===== src/rtl/mem_arb_pkg.sv =====
// Shared types and sizing for the I/D cache memory-port arbiter.
// Burst length follows the cache line geometry.
package mem_arb_pkg;

  localparam int CACHE_B         = 4;
  localparam int ARB_BURST_WORDS = 1 << (CACHE_B - 2);

  typedef enum logic [1:0] {
    ARB_IDLE,
    ARB_BUSY_I,
    ARB_BUSY_D
  } arb_state_t;

  typedef enum logic {
    GNT_I,
    GNT_D
  } arb_gnt_t;

  function automatic int cnt_w(int n);
    return (n > 1) ? $clog2(n) : 1;
  endfunction

endpackage


===== src/rtl/mem_arbiter.sv =====
// Round-robin arbiter sharing one memory port between I and D caches.
// A grant is held for a full line burst or until the owner drops req.
module mem_arbiter
  import mem_arb_pkg::*;
#(
  parameter int DATA_WIDTH  = 32,
  parameter int BURST_WORDS = ARB_BURST_WORDS
) (
  input  logic                  clk,
  input  logic                  reset,
  input  logic                  i_req,
  input  logic [DATA_WIDTH-1:0] i_addr,
  input  logic [DATA_WIDTH-1:0] i_wdata,
  input  logic                  i_wen,
  output logic [DATA_WIDTH-1:0] i_rdata,
  output logic                  i_ack,
  input  logic                  d_req,
  input  logic [DATA_WIDTH-1:0] d_addr,
  input  logic [DATA_WIDTH-1:0] d_wdata,
  input  logic                  d_wen,
  output logic [DATA_WIDTH-1:0] d_rdata,
  output logic                  d_ack,
  output logic                  m_req,
  output logic [DATA_WIDTH-1:0] m_addr,
  output logic [DATA_WIDTH-1:0] m_wdata,
  output logic                  m_wen,
  input  logic [DATA_WIDTH-1:0] m_rdata,
  input  logic                  m_ready,
  output logic                  stall
);

  localparam int            CW   = cnt_w(BURST_WORDS);
  localparam logic [CW-1:0] LAST = CW'(BURST_WORDS - 1);

  arb_state_t    state_q, state_d;
  arb_gnt_t      last_q, last_d;
  logic [CW-1:0] beat_q, beat_d;

  // In a BUSY state m_req mirrors the owner's req, so it doubles as
  // the abandon detector.
  always_comb begin
    state_d = state_q;
    last_d  = last_q;
    unique case (state_q)
      ARB_IDLE: begin
        unique case (1'b1)
          i_req & d_req:
            state_d = (last_q == GNT_I) ? ARB_BUSY_D : ARB_BUSY_I;
          i_req & ~d_req: state_d = ARB_BUSY_I;
          d_req & ~i_req: state_d = ARB_BUSY_D;
          default:        state_d = ARB_IDLE;
        endcase
      end
      ARB_BUSY_I, ARB_BUSY_D: begin
        if (!m_req || (m_ready && beat_q == LAST)) begin
          state_d = ARB_IDLE;
          last_d  = (state_q == ARB_BUSY_I) ? GNT_I : GNT_D;
        end
      end
      default: state_d = ARB_IDLE;
    endcase
  end

  always_comb begin
    beat_d = beat_q;
    if (state_q == ARB_IDLE) begin
      beat_d = '0;
    end else if (m_req && m_ready) begin
      beat_d = beat_q + 1'b1;
    end
  end

  always_comb begin
    m_req   = 1'b0;
    m_addr  = '0;
    m_wdata = '0;
    m_wen   = 1'b0;
    i_ack   = 1'b0;
    d_ack   = 1'b0;
    i_rdata = '0;
    d_rdata = '0;
    unique case (state_q)
      ARB_BUSY_I: begin
        m_req   = i_req;
        m_addr  = i_addr;
        m_wdata = i_wdata;
        m_wen   = i_wen & i_req;
        i_ack   = m_ready & i_req;
        i_rdata = m_rdata;
      end
      ARB_BUSY_D: begin
        m_req   = d_req;
        m_addr  = d_addr;
        m_wdata = d_wdata;
        m_wen   = d_wen & d_req;
        d_ack   = m_ready & d_req;
        d_rdata = m_rdata;
      end
      default: ;
    endcase
  end

  assign stall = (i_req & ~i_ack) | (d_req & ~d_ack);

  always_ff @(posedge clk) begin
    if (reset) begin
      state_q <= ARB_IDLE;
      last_q  <= GNT_I;
      beat_q  <= '0;
    end else begin
      state_q <= state_d;
      last_q  <= last_d;
      beat_q  <= beat_d;
    end
  end

endmodule

===== config.mk =====
export PLATFORM = ihp-sg13g2
export DESIGN_NAME = mem_arbiter
export DESIGN_NICKNAME = d
export VERILOG_FILES = /design/src/rtl/mem_arb_pkg.sv /design/src/rtl/mem_arbiter.sv
export SDC_FILE = /design/constraint.sdc
export NUM_CORES = 1
export LEC_CHECK = 0
export ABC_CLOCK_PERIOD_IN_PS = 1200
export BUFFER_PORTS_ARGS = -buffer_cell sg13g2_buf_2
export CORE_UTILIZATION = 31
export DETAILED_ROUTE_END_ITERATION = 12
export GPL_ROUTABILITY_DRIVEN = 1
export PLACE_DENSITY_LB_ADDON = 0.1
export SETUP_SLACK_MARGIN = 0.02
export SLEW_MARGIN = 20
export SYNTH_ARGS = -nofsm -noshare
export SYNTH_HDL_FRONTEND = slang
export SYNTH_SLANG_ARGS = --single-unit

===== constraint.sdc =====
create_clock -name clk -period 1.2 [get_ports clk]
set_input_delay 0.24 -clock clk [delete_from_list [all_inputs] [get_ports clk]]
set_output_delay 0.24 -clock clk [all_outputs]
set_load 0.01 [all_outputs]

===== ihp-sg13g2_excerpts/config.mk =====
# Some lines of ihp-sg13g2/config.mk
# A value set with ?= is a default, which the design's own settings replace.
export DONT_USE_CELLS += \
sg13g2_lgcp_1 \
sg13g2_sighold \
sg13g2_slgcp_1 \
sg13g2_dfrbp_2
export IO_PLACER_V ?= Metal2
export IO_PLACER_H ?= Metal3
export MIN_ROUTING_LAYER    ?= Metal2
export MAX_ROUTING_LAYER    ?= Metal5

===== ihp-sg13g2_excerpts/tech.lef =====
# Some lines of ihp-sg13g2/lef/sg13g2_tech.lef
LAYER Metal1
  TYPE ROUTING ;
  DIRECTION HORIZONTAL ;
  PITCH 0.42 ;
  WIDTH 0.16 ;
END Metal1
LAYER Metal2
  TYPE ROUTING ;
  DIRECTION VERTICAL ;
  PITCH 0.48 ;
  WIDTH 0.20 ;
END Metal2
LAYER Metal3
  TYPE ROUTING ;
  DIRECTION HORIZONTAL ;
  PITCH 0.42 ;
  WIDTH 0.20 ;
END Metal3
LAYER Metal4
  TYPE ROUTING ;
  DIRECTION VERTICAL ;
  PITCH 0.48 ;
  WIDTH 0.20 ;
END Metal4
LAYER Metal5
  TYPE ROUTING ;
  DIRECTION HORIZONTAL ;
  PITCH 0.42 ;
  WIDTH 0.20 ;
END Metal5
# Some lines of ihp-sg13g2/lef/sg13g2_stdcell.lef
SITE CoreSite
  CLASS CORE ;
  SIZE 0.48 BY 3.78 ;
END CoreSite

===== ihp-sg13g2_excerpts/setRC.tcl =====
# Some lines of ihp-sg13g2/setRC.tcl
# Resistance in kohm and capacitance in pF, per um of wire. Final timing uses extracted values instead.
set_layer_rc -layer Metal2 -resistance 2.53519E-03 -capacitance 1.69121E-04
set_layer_rc -layer Metal3 -resistance 1.54329E-03 -capacitance 1.82832E-04
set_layer_rc -layer Metal4 -resistance 6.31424E-04 -capacitance 1.66454E-04
set_layer_rc -layer Metal5 -resistance 6.84051E-04 -capacitance 8.57431E-05
set_wire_rc -signal -resistance 2.07259E-03 -capacitance 1.73072E-04
set_wire_rc -clock -resistance 2.48603E-03 -capacitance 1.44812E-04

===== ihp-sg13g2_excerpts/cells.lib =====
/* An excerpt, not the whole library; the values are those that the flow read. It holds, for a
   selection of cell families, the type with the most instances after synthesis (run 1). Some cells
   of the worst setup path after synthesis (run 1) are included. Some of that path's arcs have their
   delay table, with only the index points near the path's slews and loads. Further tables are
   examples, with their first few index points only. Other cells, attributes and tables are omitted.
   */
/* ihp-sg13g2/lib/sg13g2_stdcell_typ_1p20V_25C.lib */
library (sg13g2_stdcell_typ_1p20V_25C) {
  delay_model : table_lookup;
  capacitive_load_unit (1,pf);
  leakage_power_unit : "1pW";
  time_unit : "1ns";
  voltage_unit : "1V";
  input_threshold_pct_fall : 50;
  input_threshold_pct_rise : 50;
  nom_temperature : 25;
  nom_voltage : 1.2;
  output_threshold_pct_fall : 50;
  output_threshold_pct_rise : 50;
  slew_lower_threshold_pct_fall : 20;
  slew_lower_threshold_pct_rise : 20;
  slew_upper_threshold_pct_fall : 80;
  slew_upper_threshold_pct_rise : 80;
  operating_conditions (sg13g2_stdcell_typ_1p20V_25C) {
    process : 1;
    temperature : 25;
    voltage : 1.2;
  }
  power_lut_template (POWER_7x7ds1) {
    variable_1 : input_transition_time;
    variable_2 : total_output_net_capacitance;
  }
  lu_table_template (TIMING_DELAY_7x7ds1) {
    variable_1 : input_net_transition;
    variable_2 : total_output_net_capacitance;
  }
  cell (sg13g2_a22oi_1) {
    area : 10.8486;
    cell_leakage_power : 138.865;
    pin (Y) {
      direction : "output";
      function : "!((A1*A2)+(B1*B2))";
      internal_power () {
        related_pin : "B2";
        rise_power (POWER_7x7ds1) {
          index_1 ("0.0186, 0.0966");
          index_2 ("0.001, 0.0234, 0.039");
          values ( \
            "0.00281697, 0.00308297, 0.00307013", \
            "0.0025287, 0.00283682, 0.00290259" \
          );
        }
      }
    }
    pin (A1) {
      direction : "input";
      capacitance : 0.00310361;
    }
    pin (A2) {
      direction : "input";
      capacitance : 0.00309569;
    }
    pin (B1) {
      direction : "input";
      capacitance : 0.00303787;
    }
    pin (B2) {
      direction : "input";
      capacitance : 0.00301539;
    }
  }
  cell (sg13g2_and2_1) {
    area : 9.072;
    cell_leakage_power : 137.61;
    pin (X) {
      direction : "output";
      function : "(A*B)";
      timing () {
        related_pin : "B";
        timing_sense : positive_unate;
        timing_type : combinational;
        cell_rise (TIMING_DELAY_7x7ds1) {
          index_1 ("0.0186, 0.0966, 0.174");
          index_2 ("0.001, 0.0234");
          values ( \
            "0.0708644, 0.139707", \
            "0.101782, 0.171414", \
            "0.12286, 0.19369" \
          );
        }
      }
    }
    pin (A) {
      direction : "input";
      capacitance : 0.00254256;
    }
    pin (B) {
      direction : "input";
      capacitance : 0.00253612;
    }
  }
  cell (sg13g2_buf_16) {
    area : 45.36;
    pin (X) {
      direction : "output";
      function : "A";
      timing () {
        related_pin : "A";
        timing_sense : positive_unate;
        timing_type : combinational;
        cell_rise (TIMING_DELAY_7x7ds1) {
          index_1 ("0.0186, 0.0966");
          index_2 ("0.001, 0.3744");
          values ( \
            "0.0559696, 0.129942", \
            "0.09361, 0.168776" \
          );
        }
      }
    }
    pin (A) {
      direction : "input";
      capacitance : 0.0170499;
    }
  }
  cell (sg13g2_buf_8) {
    area : 23.5872;
    cell_leakage_power : 692.69;
    pin (X) {
      direction : "output";
      function : "A";
      timing () {
        related_pin : "A";
        timing_sense : positive_unate;
        timing_type : combinational;
        cell_rise (TIMING_DELAY_7x7ds1) {
          index_1 ("0.0186, 0.0966");
          index_2 ("0.001, 0.1872, 0.312");
          values ( \
            "0.0558704, 0.128711, 0.172578", \
            "0.0936785, 0.167695, 0.211413" \
          );
        }
      }
    }
    pin (A) {
      direction : "input";
      capacitance : 0.00856578;
    }
  }
  cell (sg13g2_dfrbpq_1) {
    area : 48.9888;
    pin (Q) {
      direction : "output";
      function : "IQ";
      timing () {
        related_pin : "CLK";
        timing_sense : non_unate;
        timing_type : rising_edge;
        cell_rise (TIMING_DELAY_7x7ds1) {
          index_1 ("0.0186, 0.0966, 0.174");
          index_2 ("0.0234, 0.039, 0.0648");
          values ( \
            "0.221556, 0.264872, 0.336742", \
            "0.259702, 0.303134, 0.374646", \
            "0.28525, 0.328671, 0.400172" \
          );
        }
      }
    }
    pin (CLK) {
      direction : "input";
      capacitance : 0.00276968;
    }
    pin (D) {
      direction : "input";
      capacitance : 0.00141962;
    }
    pin (RESET_B) {
      direction : "input";
      capacitance : 0.00508666;
    }
    ff (IQ,IQN) {
      clear : "RESET_B'";
      clocked_on : "CLK";
      next_state : "D";
    }
  }
  cell (sg13g2_inv_1) {
    area : 5.4432;
    cell_leakage_power : 63.0032;
    pin (Y) {
      direction : "output";
      function : "!(A)";
    }
    pin (A) {
      direction : "input";
      capacitance : 0.00286745;
    }
  }
  cell (sg13g2_inv_8) {
    area : 18.144;
    pin (Y) {
      direction : "output";
      function : "!(A)";
      timing () {
        related_pin : "A";
        timing_sense : negative_unate;
        timing_type : combinational;
        cell_fall (TIMING_DELAY_7x7ds1) {
          index_1 ("0.0966, 0.174, 0.3294");
          index_2 ("0.001, 0.1872");
          values ( \
            "0.0310848, 0.117886", \
            "0.0387197, 0.151832", \
            "0.0482215, 0.202612" \
          );
        }
      }
    }
    pin (A) {
      direction : "input";
      capacitance : 0.0224507;
    }
  }
  cell (sg13g2_nor2_2) {
    area : 10.8864;
    pin (Y) {
      direction : "output";
      function : "!(A+B)";
      timing () {
        related_pin : "B";
        timing_sense : negative_unate;
        timing_type : combinational;
        cell_rise (TIMING_DELAY_7x7ds1) {
          index_1 ("0.0186, 0.0966");
          index_2 ("0.001, 0.0234");
          values ( \
            "0.0310609, 0.0993172", \
            "0.0515849, 0.133242" \
          );
        }
      }
    }
    pin (A) {
      direction : "input";
      capacitance : 0.00580332;
    }
    pin (B) {
      direction : "input";
      capacitance : 0.00560432;
    }
  }
}

==> Word level (Yosys, flattened, before mapping) <==
Index checks and enable logic that the tools add are counted.
{ "op_classes": {"add_sub_neg": 1, "n_eq_ne": 4, "muxes": 13, "n_bitwise": 14, "n_reduce_logical": 8} }
{ "ops": {"columns": ["op", "n"], "rows": [
  ["32-bit one-hot mux with 2 select lines", 2],
  ["32-bit two-way mux", 2],
  ["1-bit AND", 9],
  ["2-bit one-hot mux with 3 select lines", 1],
  ["2-bit == test, second input constant", 2],
  ["2-bit two-way mux", 2],
  ["1-bit NOT", 4],
  ["1-bit one-hot mux with 2 select lines", 2],
  ["2-bit one-hot mux with 2 select lines", 1],
  ["2-bit OR reduction", 2],
  ["1-bit two-way mux", 3],
  ["2-bit by 1-bit adder with 2-bit output, second input constant", 1],
  ["2-bit by 1-bit == test with 1-bit output, second input constant", 1],
  ["1-bit logical AND", 2],
  ["2-bit zero test", 1],
  ["2-bit inequality test, second input constant", 1],
  ["2-bit AND reduction", 1],
  ["1-bit zero test", 1],
  ["1-bit logical OR", 1],
  ["1-bit bitwise OR", 1]
]} }
{ "word_totals": {"register_bits": 5, "inputBits": 167, "out_inout_bits": 133, "wordCells": 43} }

==> Logic depth before layout (Yosys ltp) <==
Gate-level depths: netlist (run 1).
{ "logic_depth": {"depth_word": 6, "ltp_mapped": 6} }

==> Worst setup path before layout (run 1) <==
Ideal clock, no wire load.
{ "synth_timing": {"path_type": "reg2out", "from": "reg state_q[0]", "to": "out i_rdata[11]", "t_arrival_ns": 0.743, "slack_ns": 0.217, "path_stages_with_launch": 7, "path_cell_list": "dfrbpq_1 inv_8 nor2_2 buf_8 buf_16 buf_16 and2_1"} }
{ "synth_between": {"elab_chain_cells": 2} }
{ "synth_lines": {"columns": ["item", "line_no", "source"], "rows": [
  ["start: declaration", "mem_arbiter.sv:35", "arb_state_t state_q, state_d;"],
  ["start signal: assignment", "mem_arbiter.sv:111", "state_q <= state_d;"],
  ["2-bit by 1-bit == test with 1-bit output", "mem_arbiter.sv:82", "unique case (state_q)"],
  ["32-bit two-way mux", "mem_arbiter.sv:82", null],
  ["end: declaration", "mem_arbiter.sv:15", "output logic [DATA_WIDTH-1:0] i_rdata,"]
]} }
No other way between the ends.

==> Worst setup path in the final report (run 1) <==
{ "layout_timing": {"from": "reg state_q[1]", "to": "out m_addr[22]"} }
{ "layout_between": {"elab_chain_cells": 2} }
{ "layout_lines": {"columns": ["item", "line_no", "source"], "rows": [
  ["2-bit == test / 2-bit by 1-bit == test with 1-bit output (equally long branches)", "mem_arbiter.sv:82", null],
  ["32-bit one-hot mux with 2 select lines (*)", "mem_arbiter.sv:82", null],
  ["end: declaration", "mem_arbiter.sv:24", "output logic [DATA_WIDTH-1:0] m_addr,"]
]} }
Every way passes the cells marked *; elsewhere a longest branch is shown, timed or not.

==> Use of the excerpt's cells after synthesis (run 1) <==
{ "synth_cell_usage": {"columns": ["cell", "n", "total_area_um2"], "rows": [
  ["inv_1", 67, 364.7],
  ["a22oi_1", 65, 705.2],
  ["and2_1", 64, 580.6],
  ["buf_8", 12, 283.0],
  ["dfrbpq_1", 5, 244.9],
  ["buf_16", 4, 181.4],
  ["inv_8", 1, 18.1],
  ["nor2_2", 1, 10.9],
  ["other types (17)", 42, 402.8],
  ["total", 261, 2791.7]
]} }

==> Cell delays on the worst setup path before layout (run 1) <==
Ideal clock, no wire load.
{ "synth_path_start": {"path_type": "reg2out", "launch_clock_arrival_ns": 0.0000} }
{ "synth_arcs": {"columns": ["cell", "pins", "edge_in_out", "in_slew_ns", "fanout", "output_load_pF", "arc_delay_ns", "t_out_ns"], "rows": [
  ["dfrbpq_1", "CLK to Q", "rise to rise", 0.0000, 8, 0.0464, 0.2763, 0.2763],
  ["inv_8", "A to Y", "rise to fall", 0.1952, 5, 0.0173, 0.0504, 0.3267],
  ["nor2_2", "B to Y", "fall to rise", 0.0380, 1, 0.0087, 0.0608, 0.3875],
  ["buf_8", "A to X", "rise to rise", 0.0568, 8, 0.0783, 0.1049, 0.4924],
  ["buf_16", "A to X", "rise to rise", 0.0530, 10, 0.0598, 0.0843, 0.5767],
  ["buf_16", "A to X", "rise to rise", 0.0302, 10, 0.0259, 0.0665, 0.6432],
  ["and2_1", "B to X", "rise to rise", 0.0210, 1, 0.0100, 0.0995, 0.7427]
]} }
{ "synth_path_end": {"t_arrival_ns": 0.7427, "required_time_ns": 0.9600, "slack_ns": 0.2173} }

==> qor.yml, run 1 <==
outcome: "finished with violations"
violations: "negative setup slack"
wl_metal3_um: 7130
relSlewSlack: 0.936
numClockSinks: 5
htree_levels: 1
die_w_um: 130
final_cell_mix: "303 x buf_2, 68 x inv_1, 65 x a22oi_1, 64 x and2_1, 26 x buf_8"
slowest_stage: "dfrbpq_2"
syn_to_final_growth_pct: 125
reg2reg_from: "state_q[1]"
skew_ns: 0.00692
taps: 0
final-hold-violation-count: 0
setup_tns_ns: -0.0583
drive_above_1_share: 0.591
dp.cells: 579
crit_fanout: 5
nets: 759
drc: 0
grt_start_max_net_pins: 9
cp.arrival_ns: 0.98
ant_nets: 0
layout_commonest_cell: "buf_2"
n_antenna_cell: 0
clk_latency_ns: 0.17
instances_no_fill: 591
worst_path_most_repeated_cell: "buf_8"
antenna_found_initial: 0
powerDensity_nw_per_um2: 207
path_cells: "nor2b_2, buf_8, buf_16, buf_8, a22oi_1, inv_1, buf_2"
end_kind: "output pin"
critPathCapture: "m_addr[22]"
grtUsageTotal: 0.122
routed_wl_um: 16500
rsz0062_at_grt: "yes"
fmax_mhz: 820
numCtsBuffers: 3
fp.coreArea_um2: 8580
syn-cell-area_um2: 2790
clkSlewWorstSetupHoldPaths_ns: 0.04
grt_pass1_vias: 2798
period_needed_ns: 1.22
fin_crit_sh: 1.02
min-delay-path-class: "in2reg"
clockBufferDepth: 2
tightest_slew_ns: 0.161
startpoint: "state_q[1]"
io_pins: 300
reg2reg_to: "beat_q[1]"
die_area_um2: 16900
dp_hpwl_um: 14300
grt_pass1_wl_um: 22500
worst-path-buf-inv: 5
path_class: "reg2out"
ir_worst_vdd_mv: 10.7
maxSlewViolCount: 0
crit_cells: 7
firstDrtPassIters: 4
syn_avg_cell_area_um2: 10.7
required_ns: 0.96
avgViaCountPerCell: 5.03
crit_family: "buffers and inverters"
wl_metal2_um: 8860
setup_viol: 8
total_power_mw: 1.30
ys_ff_latch: 5
drv_fanout: 0
leakagePower_nw: 219
cp-start-kind: "register"
floorplan.initialDensity: 0.326
yosys_warnings: 1
wl_metal4_um: 492
syn_inst: 261
r2r_cells: 6
r2r_slack_ns: 0.28
ys_seq_area_frac: 0.0877
dieHeight_um: 130
root_buffer: "buf_4"
port_buffers: 299
wl_per_cell_um: 27.9
vias: 2971
cts_tree: "done"
holdBufCountCts: 0
timing.final.ws_setup_ns: -0.0202
cpPeakStageDelay_ns: 0.19
rows: 24
globalRouteOverflowTotal: 0
gp_congestion: 0.691
maxCapViolCount: 0
dr.first_iter.drc_count: 232
synth_cell_type_count: 25
-- worst reg2reg max path, stage by stage (launching register included) --
cell	delay (ns)
dfrbpq_2	0.19
buf_1	0.11
buf_8	0.10
nand3b_1	0.14
a21oi_1	0.12
xnor2_1	0.10
nor2_1	0.04
-- how the worst min path moves through the flow --
stage | startpoint | end | slack (ns) | depth (start not counted)
final | reset | state_q[1] | 0.23 | 2
after detailed placement | beat_q[0] | beat_q[0] | 0.32 | 2
after floorplan | reset | last_q | 0.29 | 1
after global routing | reset | state_q[1] | 0.23 | 2
after CTS | reset | state_q[1] | 0.22 | 2
after global placement | beat_q[1] | beat_q[1] | 0.32 | 2
-- cells by family after synthesis --
logic type	after synthesis	share of synthesized area
buf+inv	91	0.326
simple gates	87	0.287
compound gates	75	0.286
flops	5	0.0877
xor+xnor	2	0.0104
other cells	1	0.00260
-- metrics by stage --
stage | util | worst slack, ns | instance area [um^2] | hold slack, ns
after floorplan | - | 0.217 | 2820 | 0.293
after global placement | 0.621 | 0.0550 | 5320 | 0.316
after detailed placement | 0.621 | 0.0152 | 5320 | 0.323
after CTS | 0.697 | 0.00137 | 5980 | 0.221
after global routing | 0.732 | -0.0809 | 6280 | 0.225
final | 0.732 | -0.0202 | 6280 | 0.227
-- cells in the mapped netlist --
library cell  instances  share of area
nor2_2                1         0.0039
nor2b_2               1         0.0045
xnor2_1               2          0.010
inv_1                67           0.13
nand3_1               3         0.0097
o21ai_1               3         0.0097
nand2_1               4          0.010
and2_1               64           0.21
nor2_1                4          0.010
nand2b_1              1         0.0032
buf_16                4          0.065
a21o_1                1         0.0045
nand3b_1              2         0.0091
buf_2                 7          0.023
and3_1                2         0.0091
nor2b_1               1         0.0032
dfrbpq_1              5          0.088
nor3_1                1         0.0032
nor4_1                2         0.0078
buf_8                12           0.10
a22oi_1              65           0.25
inv_8                 1         0.0065
nand4_1               1         0.0039
tiehi                 1         0.0026
a21oi_1               6          0.019
-- where the power goes --
group	internal, mW	total (mW)	switching (mW)
combinational	0.542	0.912	0.370
clock	0.0937	0.149	0.0547
sequential	0.237	0.242	0.00577
total	0.872	1.30	0.431
-- area by class of cell --
cell class	count	area, um^2
fillers	416	2300
inverters	68	383
tie cells	5	36.3
clock inverters	1	5.44
flip-flops and latches	5	249
repair buffers	345	3940
multi-input cells	164	1630
clock buffers	3	43.5
-- timing repair --
action / in CTS / in global routing
gates resized for setup: 72 / 19
setup buffers: 4 / 4
pin swaps: 2 / 40
hold endpoints to repair: 0 / 0
setup endpoints to repair: 116 / 119
-- routing by layer --
metal | global-route usage | up-vias | part of all wire
Metal4 | 0.00193 | 2 | 0.030
Metal2 | 0.312 | 1378 | 0.54
Metal1 | - | 1510 | -
Metal5 | 0 | - | 0.00024
Metal3 | 0.189 | 81 | 0.43
-- sequential cells by signal, indices dropped and copies added (netlist names) --
name,count
state_q,2
beat_q,2
last_q,1
No activity file was read; power rests on OpenSTA's default activity.
==> run 2: changes to the inputs <==
--- a/config.mk
+++ b/config.mk
@@ -11,7 +11,7 @@
 export DETAILED_ROUTE_END_ITERATION = 12
 export GPL_ROUTABILITY_DRIVEN = 1
 export PLACE_DENSITY_LB_ADDON = 0.1
-export SETUP_SLACK_MARGIN = 0.02
+export SETUP_SLACK_MARGIN = 0.4
 export SLEW_MARGIN = 20
 export SYNTH_ARGS = -nofsm -noshare
 export SYNTH_HDL_FRONTEND = slang
==> run 2 against run 1 <==
Compared with the run above:
- the run still ends with negative setup slack unresolved
- global-route usage increased by 0.25 points
- flip-flop and latch count unchanged
- register-to-register slack got worse by 0.17 ns
- largest cell class unchanged
- count of clock-buffer cells in the layout unchanged
- critical path depth increased by 1
- sequential share of layout area decreased by 0.23 points
- combinational power increased by 7.8%
- final area increased by 6.0%
- critical path type unchanged
- via count increased by 2.8%
- clock skew decreased by 0.0039 ns
- non-clock buffer count increased by 10
==> qor.yml, run 2 (synthesis gave the netlist of run 1 again) <==
vias: 3055  # was 2971
holdWs_ns: 0.226  # was 0.227 ns
power_frac_clock: 0.108  # was 0.114
gp_congestion: 0.660  # was 0.691
fin_crit_sh: 1.03  # was 1.02
grt_start_max_net_pins: 9  # unchanged
layout_commonest_cell: "buf_2"  # unchanged
multi_input_area_um2: 1660  # was 1630 um^2
p_seq_frac: 0.177  # was 0.186
io_pins: 300  # unchanged
powerDensity_nw_per_um2: 206  # was 207 nW/um^2
numCtsBuffers: 3  # unchanged
cpPeakStageDelay_ns: 0.23  # was 0.19 ns
drv_fanout: 0  # unchanged
grtUsageTotal: 0.124  # was 0.122
clkSlewWorstSetupHoldPaths_ns: 0.03  # was 0.04 ns
wl_per_cell_um: 28.5  # was 27.9 um
globalRouteOverflowTotal: 0  # unchanged
taps: 0  # unchanged
rows: 24  # unchanged
total_power_mw: 1.38  # was 1.30 mW
slowest_stage: "dfrbpq_2"  # unchanged
crit_fanout: 8  # was 5
min-delay-path-class: "in2reg"  # unchanged
root_buffer: "buf_4"  # unchanged
wl_metal3_um: 7370  # was 7130 um
cp-start-kind: "register"  # unchanged
end_kind: "output pin"  # unchanged
top_regs: "beat_q (2), state_q (2), last_q (1)"  # unchanged
fmax_mhz: 808  # was 820 MHz
cts_tree: "done"  # unchanged
outcome: "finished with violations"  # unchanged
leakagePower_nw: 209  # was 219 nW
fp.coreArea_um2: 8580  # unchanged
final_cell_mix: "303 x buf_2, 68 x inv_1, 65 x a22oi_1, 64 x and2_1, 22 x buf_8"  # was 303 x buf_2, 68 x inv_1, 65 x a22oi_1, 64 x and2_1, 26 x buf_8
ant_nets: 0  # unchanged
drive_above_1_share: 0.596  # was 0.591
rsz0062_at_grt: "yes"  # unchanged
ir_worst_vdd_mv: 4.57  # was 10.7 mV
timing.final.ws_setup_ns: -0.0382  # was -0.0202 ns
die_w_um: 130  # unchanged
avgViaCountPerCell: 5.08  # was 5.03
n_antenna_cell: 0  # unchanged
routed_wl_um: 17100  # was 16500 um
required_ns: 0.96  # about the same
switchingPower_mw: 0.456  # was 0.431 mW
syn_to_final_growth_pct: 138  # was 125%
p_int_mw: 0.919  # was 0.872 mW
violations: "negative setup slack"  # unchanged
wl_metal2_um: 9290  # was 8860 um
tightest_slew_ns: 0.164  # was 0.161 ns
maxCapViolCount: 0  # unchanged
period_needed_ns: 1.24  # was 1.22 ns
instances_no_fill: 601  # was 591
wl_metal4_um: 442  # was 492 um
cp.arrival_ns: 1.00  # was 0.98 ns
antenna_found_initial: 0  # unchanged
clockBufferDepth: 2  # unchanged
place_ws_ns: 0.0118  # was 0.0152 ns
htree_levels: 1  # unchanged
skew_ns: 0.00297  # was 0.00692 ns
p_comb_frac: 0.715  # was 0.700
clk_latency_ns: 0.16  # was 0.17 ns
drc: 0  # unchanged
port_buffers: 299  # unchanged
switching_share: 0.331  # was 0.330
path_cells: "inv_8, nor2_2, buf_8, buf_16, buf_16, a22oi_1, inv_1, buf_8"  # was nor2b_2, buf_8, buf_16, buf_8, a22oi_1, inv_1, buf_2
path_class: "reg2out"  # unchanged
fillCellCount: 387  # was 416
seqCellArea_um2: 249  # unchanged
dr.first_iter.drc_count: 178  # was 232
dp.cells: 579  # unchanged
die_area_um2: 16900  # unchanged
floorplan.initialDensity: 0.326  # unchanged
dp_hpwl_um: 14400  # was 14300 um
relSlewSlack: 0.935  # was 0.936
nets: 769  # was 759
final-hold-violation-count: 0  # unchanged
firstDrtPassIters: 4  # unchanged
grt_pass1_wl_um: 22900  # was 22500 um
maxSlewViolCount: 0  # unchanged
setup_viol: 13  # was 8
dieHeight_um: 130  # unchanged
numClockSinks: 5  # unchanged
grt_pass1_vias: 2871  # was 2798
==> run 2: cell count changes in the layout (fill, tap and decap cells not counted) <==
cell,before,now
nor3_1,1,0
buf_16,12,21
nor4_2,0,1
buf_8,26,22
a21oi_1,6,4
nor3_2,0,1
a21oi_2,0,2
nor4_1,2,1
buf_1,4,9
==> run 2: cell type report <==
class	instances	share of cell area
clock buffer	3	0.00654
clock inverter	1	0.000817
inverter	68	0.0575
multi-input combinational	164	0.249
sequential	5	0.0373
tie	5	0.00545
timing repair buffer	355	0.643
==> run 2: layer usage <==
metal	global-route usage	share of wire
Metal2	0.322	0.54
Metal3	0.193	0.43
Metal4	0	0.026
Metal5	0	0
==> run 2: worst max-delay path, delay by kind of cell, from the launching register on <==
kind	cells	cell delay, ns
compound gates	1	0.08
buf+inv	6	0.44
flops	1	0.23
simple gates	1	0.07
==> run 2: repair_timing <==
| item | in CTS | in global routing |
|---|---|---|
| hold buffers | 0 | 0 |
| pin swaps | 31 | 19 |
| resized for setup | 86 | 32 |
| gates cloned | 0 | 0 |
| setup buffers | 11 | 7 |
| setup endpoints to repair | 135 | 137 |
==> run 2: metrics by stage <==
step / TNS (ns) / utilization / instance area (um^2)
after floorplan: 0 / - / 2960
after global placement: 0 / 0.621 / 5330
after detailed placement: 0 / 0.621 / 5330
after CTS: 0 / 0.714 / 6130
after global routing: -4.60 / 0.777 / 6660
final: -0.113 / 0.777 / 6660
==> run 2: final timing paths <==
| path | slack (ns) | to | startpoint | cells after the start |
|---|---|---|---|---|
| setup / recovery | -0.04 | m_wdata[13] | state_q[0] | 8 |
| hold / removal | 0.23 | last_q | reset | 2 |
| setup reg to reg | 0.11 | beat_q[1] | state_q[0] | 9 |
| hold reg to reg | 0.34 | beat_q[1] | beat_q[1] | 2 |
==> run 2: power groups by stage <==
stage          clock (mW)  sequential (mW)  combinational [mW]
6_report            0.149            0.243               0.983
5_1_grt             0.165            0.244                1.04
4_1_cts             0.150            0.243               0.857
3_5_place_dp            0            0.246               0.701
3_3_place_gp            0            0.246               0.688
2_1_floorplan           0            0.245               0.368
==> run 3: changes to the inputs <==
--- a/config.mk
+++ b/config.mk
@@ -8,6 +8,7 @@
 export ABC_CLOCK_PERIOD_IN_PS = 1200
 export BUFFER_PORTS_ARGS = -buffer_cell sg13g2_buf_2
 export CORE_UTILIZATION = 31
+export CTS_BUF_LIST = sg13g2_buf_8 sg13g2_buf_16
 export DETAILED_ROUTE_END_ITERATION = 12
 export GPL_ROUTABILITY_DRIVEN = 1
 export PLACE_DENSITY_LB_ADDON = 0.1
==> run 3 against run 2 <==
Compared with the run above:
- the run now ends clean
- maximum frequency grew 6.2%
- sequential share of layout area grew 0.093 points
- highest routed layer is now Metal5
- combinational power shrank 4.0%
- largest cell class unchanged
- largest power group unchanged
- total power grew 4.8%
- count of clock-buffer cells in the layout is the same
- setup slack gained 0.072 ns
- register-to-register slack gained 0.06 ns
- clock power grew 70%
==> qor.yml, run 3 (synthesis gave the netlist of run 1 again) <==
min-delay-path-class: "in2reg"  # unchanged
top_regs: "beat_q (2), state_q (2), last_q (1)"  # unchanged
worst_path_most_repeated_cell: "buf_16"
maxSlewViolCount: 0  # unchanged
die_area_um2: 16900  # unchanged
outcome: "completed"  # was finished with violations
firstDrtPassIters: 4  # unchanged
skew_ns: 0.00186  # was 0.00297 ns
grtUsageTotal: 0.124  # about the same
crit_fanout: 8  # unchanged
crit_family: "buffers and inverters"  # unchanged
powerDensity_nw_per_um2: 222  # was 206 nW/um^2
dp_hpwl_um: 14400  # unchanged
gp_congestion: 0.660  # unchanged
drc: 0  # unchanged
setup_tns_ns: 0  # was -0.113 ns
end_kind: "output pin"  # unchanged
startpoint: "state_q[0]"  # unchanged
ir_worst_vdd_mv: 6.04  # was 4.57 mV
dieHeight_um: 130  # unchanged
io_pins: 300  # unchanged
required_ns: 0.96  # about the same
die_w_um: 130  # unchanged
final_util: 0.758  # was 0.777
fin_crit_sh: 0.971  # was 1.03
clockBufferDepth: 2  # unchanged
hp-start: "reset"  # unchanged
cts_tree: "done"  # unchanged
final_cell_mix: "302 x buf_2, 68 x inv_1, 65 x a22oi_1, 64 x and2_1, 29 x buf_8"  # was 303 x buf_2, 68 x inv_1, 65 x a22oi_1, 64 x and2_1, 22 x buf_8
htree_levels: 1  # unchanged
ant_nets: 0  # unchanged
n_antenna_cell: 0  # unchanged
floorplan.initialDensity: 0.326  # unchanged
tightest_slew_ns: 0.177  # was 0.164 ns
path_class: "reg2out"  # unchanged
clk_latency_ns: 0.12  # was 0.16 ns
fmax_mhz: 858  # was 808 MHz
syn_to_final_growth_pct: 133  # was 138%
clkSlewWorstSetupHoldPaths_ns: 0.02  # was 0.03 ns
fp.coreArea_um2: 8580  # unchanged
setup_viol: 0  # was 13
grtUsagemetal3: 0.192  # was 0.193
placed_area_um2: 5330  # unchanged
numClockSinks: 5  # unchanged
period_needed_ns: 1.17  # was 1.24 ns
dr.first_iter.drc_count: 241  # was 178
leakagePower_nw: 218  # was 209 nW
grt_pass1_wl_um: 22800  # was 22900 um
cp.arrival_ns: 0.93  # was 1.00 ns
path_cells: "inv_8, nor2_2, buf_8, buf_16, buf_16, a22oi_1, inv_1, buf_2"  # was inv_8, nor2_2, buf_8, buf_16, buf_16, a22oi_1, inv_1, buf_8
root_buffer: "buf_8"  # was buf_4
final-hold-violation-count: 0  # unchanged
globalRouteOverflowTotal: 0  # unchanged
grt_busiest_layer: "Metal2"  # unchanged
metal2_usage: 0.316  # was 0.322
layout_commonest_cell: "buf_2"  # unchanged
drv_fanout: 0  # unchanged
vias: 3023  # was 3055
stdcell_area_um2: 6500  # was 6660 um^2
worst-path-buf-inv: 6  # unchanged
slowest_stage: "dfrbpq_2"  # unchanged
drive_above_1_share: 0.592  # was 0.596
cpPeakStageDelay_ns: 0.22  # was 0.23 ns
rows: 24  # unchanged
grt_pass1_vias: 2867  # was 2871
cp-start-kind: "register"  # unchanged
relSlewSlack: 0.929  # was 0.935
nets: 764  # was 769
holdWs_ns: 0.266  # was 0.226 ns
avgViaCountPerCell: 5.07  # was 5.08
antenna_found_initial: 0  # unchanged
routed_wl_um: 16600  # was 17100 um
numCtsBuffers: 3  # unchanged
reg2reg_from: "state_q[1]"  # was state_q[0]
rsz0062_at_grt: "yes"  # unchanged
taps: 0  # unchanged
wl_per_cell_um: 27.9  # was 28.5 um
maxCapViolCount: 0  # unchanged
grt_start_max_net_pins: 9  # unchanged
port_buffers: 299  # unchanged
grt_use_metal4: 0.00248  # was 0
[run 3: area by class of cell]
cell class	count	area, um^2
sequential	5	249
fill	389	2080
tie	5	36.3
timing repair buffer	350	4120
inverter	68	383
multi-input combinational	164	1630
clock inverter	1	5.44
clock buffer	3	70.8
[run 3: worst paths after layout]
check	cells after the start	slack (ns)	end
setup reg to reg	7	0.17	beat_q[1]
hold / removal	2	0.27	last_q
hold reg to reg	2	0.34	beat_q[1]
setup / recovery	8	0.03	m_wdata[2]
[run 3: worst reg2reg max path: stages (launching register included)]
cell      delay, ns
dfrbpq_2       0.18
buf_1          0.10
buf_2          0.11
nand3b_1       0.15
buf_2          0.12
a21oi_1        0.10
xnor2_1        0.11
nor2_1         0.05
[run 3: per-stage QoR]
stage	instances	worst slack [ns]	total power, mW
after floorplan	265	0.281	0.614
after global placement	579	0.0580	0.934
after detailed placement	579	0.0118	0.947
after CTS	591	0.0656	1.34
after global routing	596	-0.0356	1.52
final	596	0.0342	1.44
[run 3: power breakdown]
group	total (mW)	internal, mW	switching (mW)
combinational	0.944	0.562	0.382
sequential	0.244	0.237	0.00641
clock	0.254	0.186	0.0680
[run 3: what timing repair did]
item / CTS / global route
setup endpoints to repair: 135 / 136
setup buffers: 8 / 5
resized for setup: 81 / 24
pin swaps: 30 / 25
hold buffers: 0 / 0
[run 3: metal layers]
metal / wire length [um] / vias to the layer above
Metal5: 1 / -
Metal3: 7280 / 90
Metal4: 401 / 2
Metal1: - / 1525
Metal2: 8960 / 1406
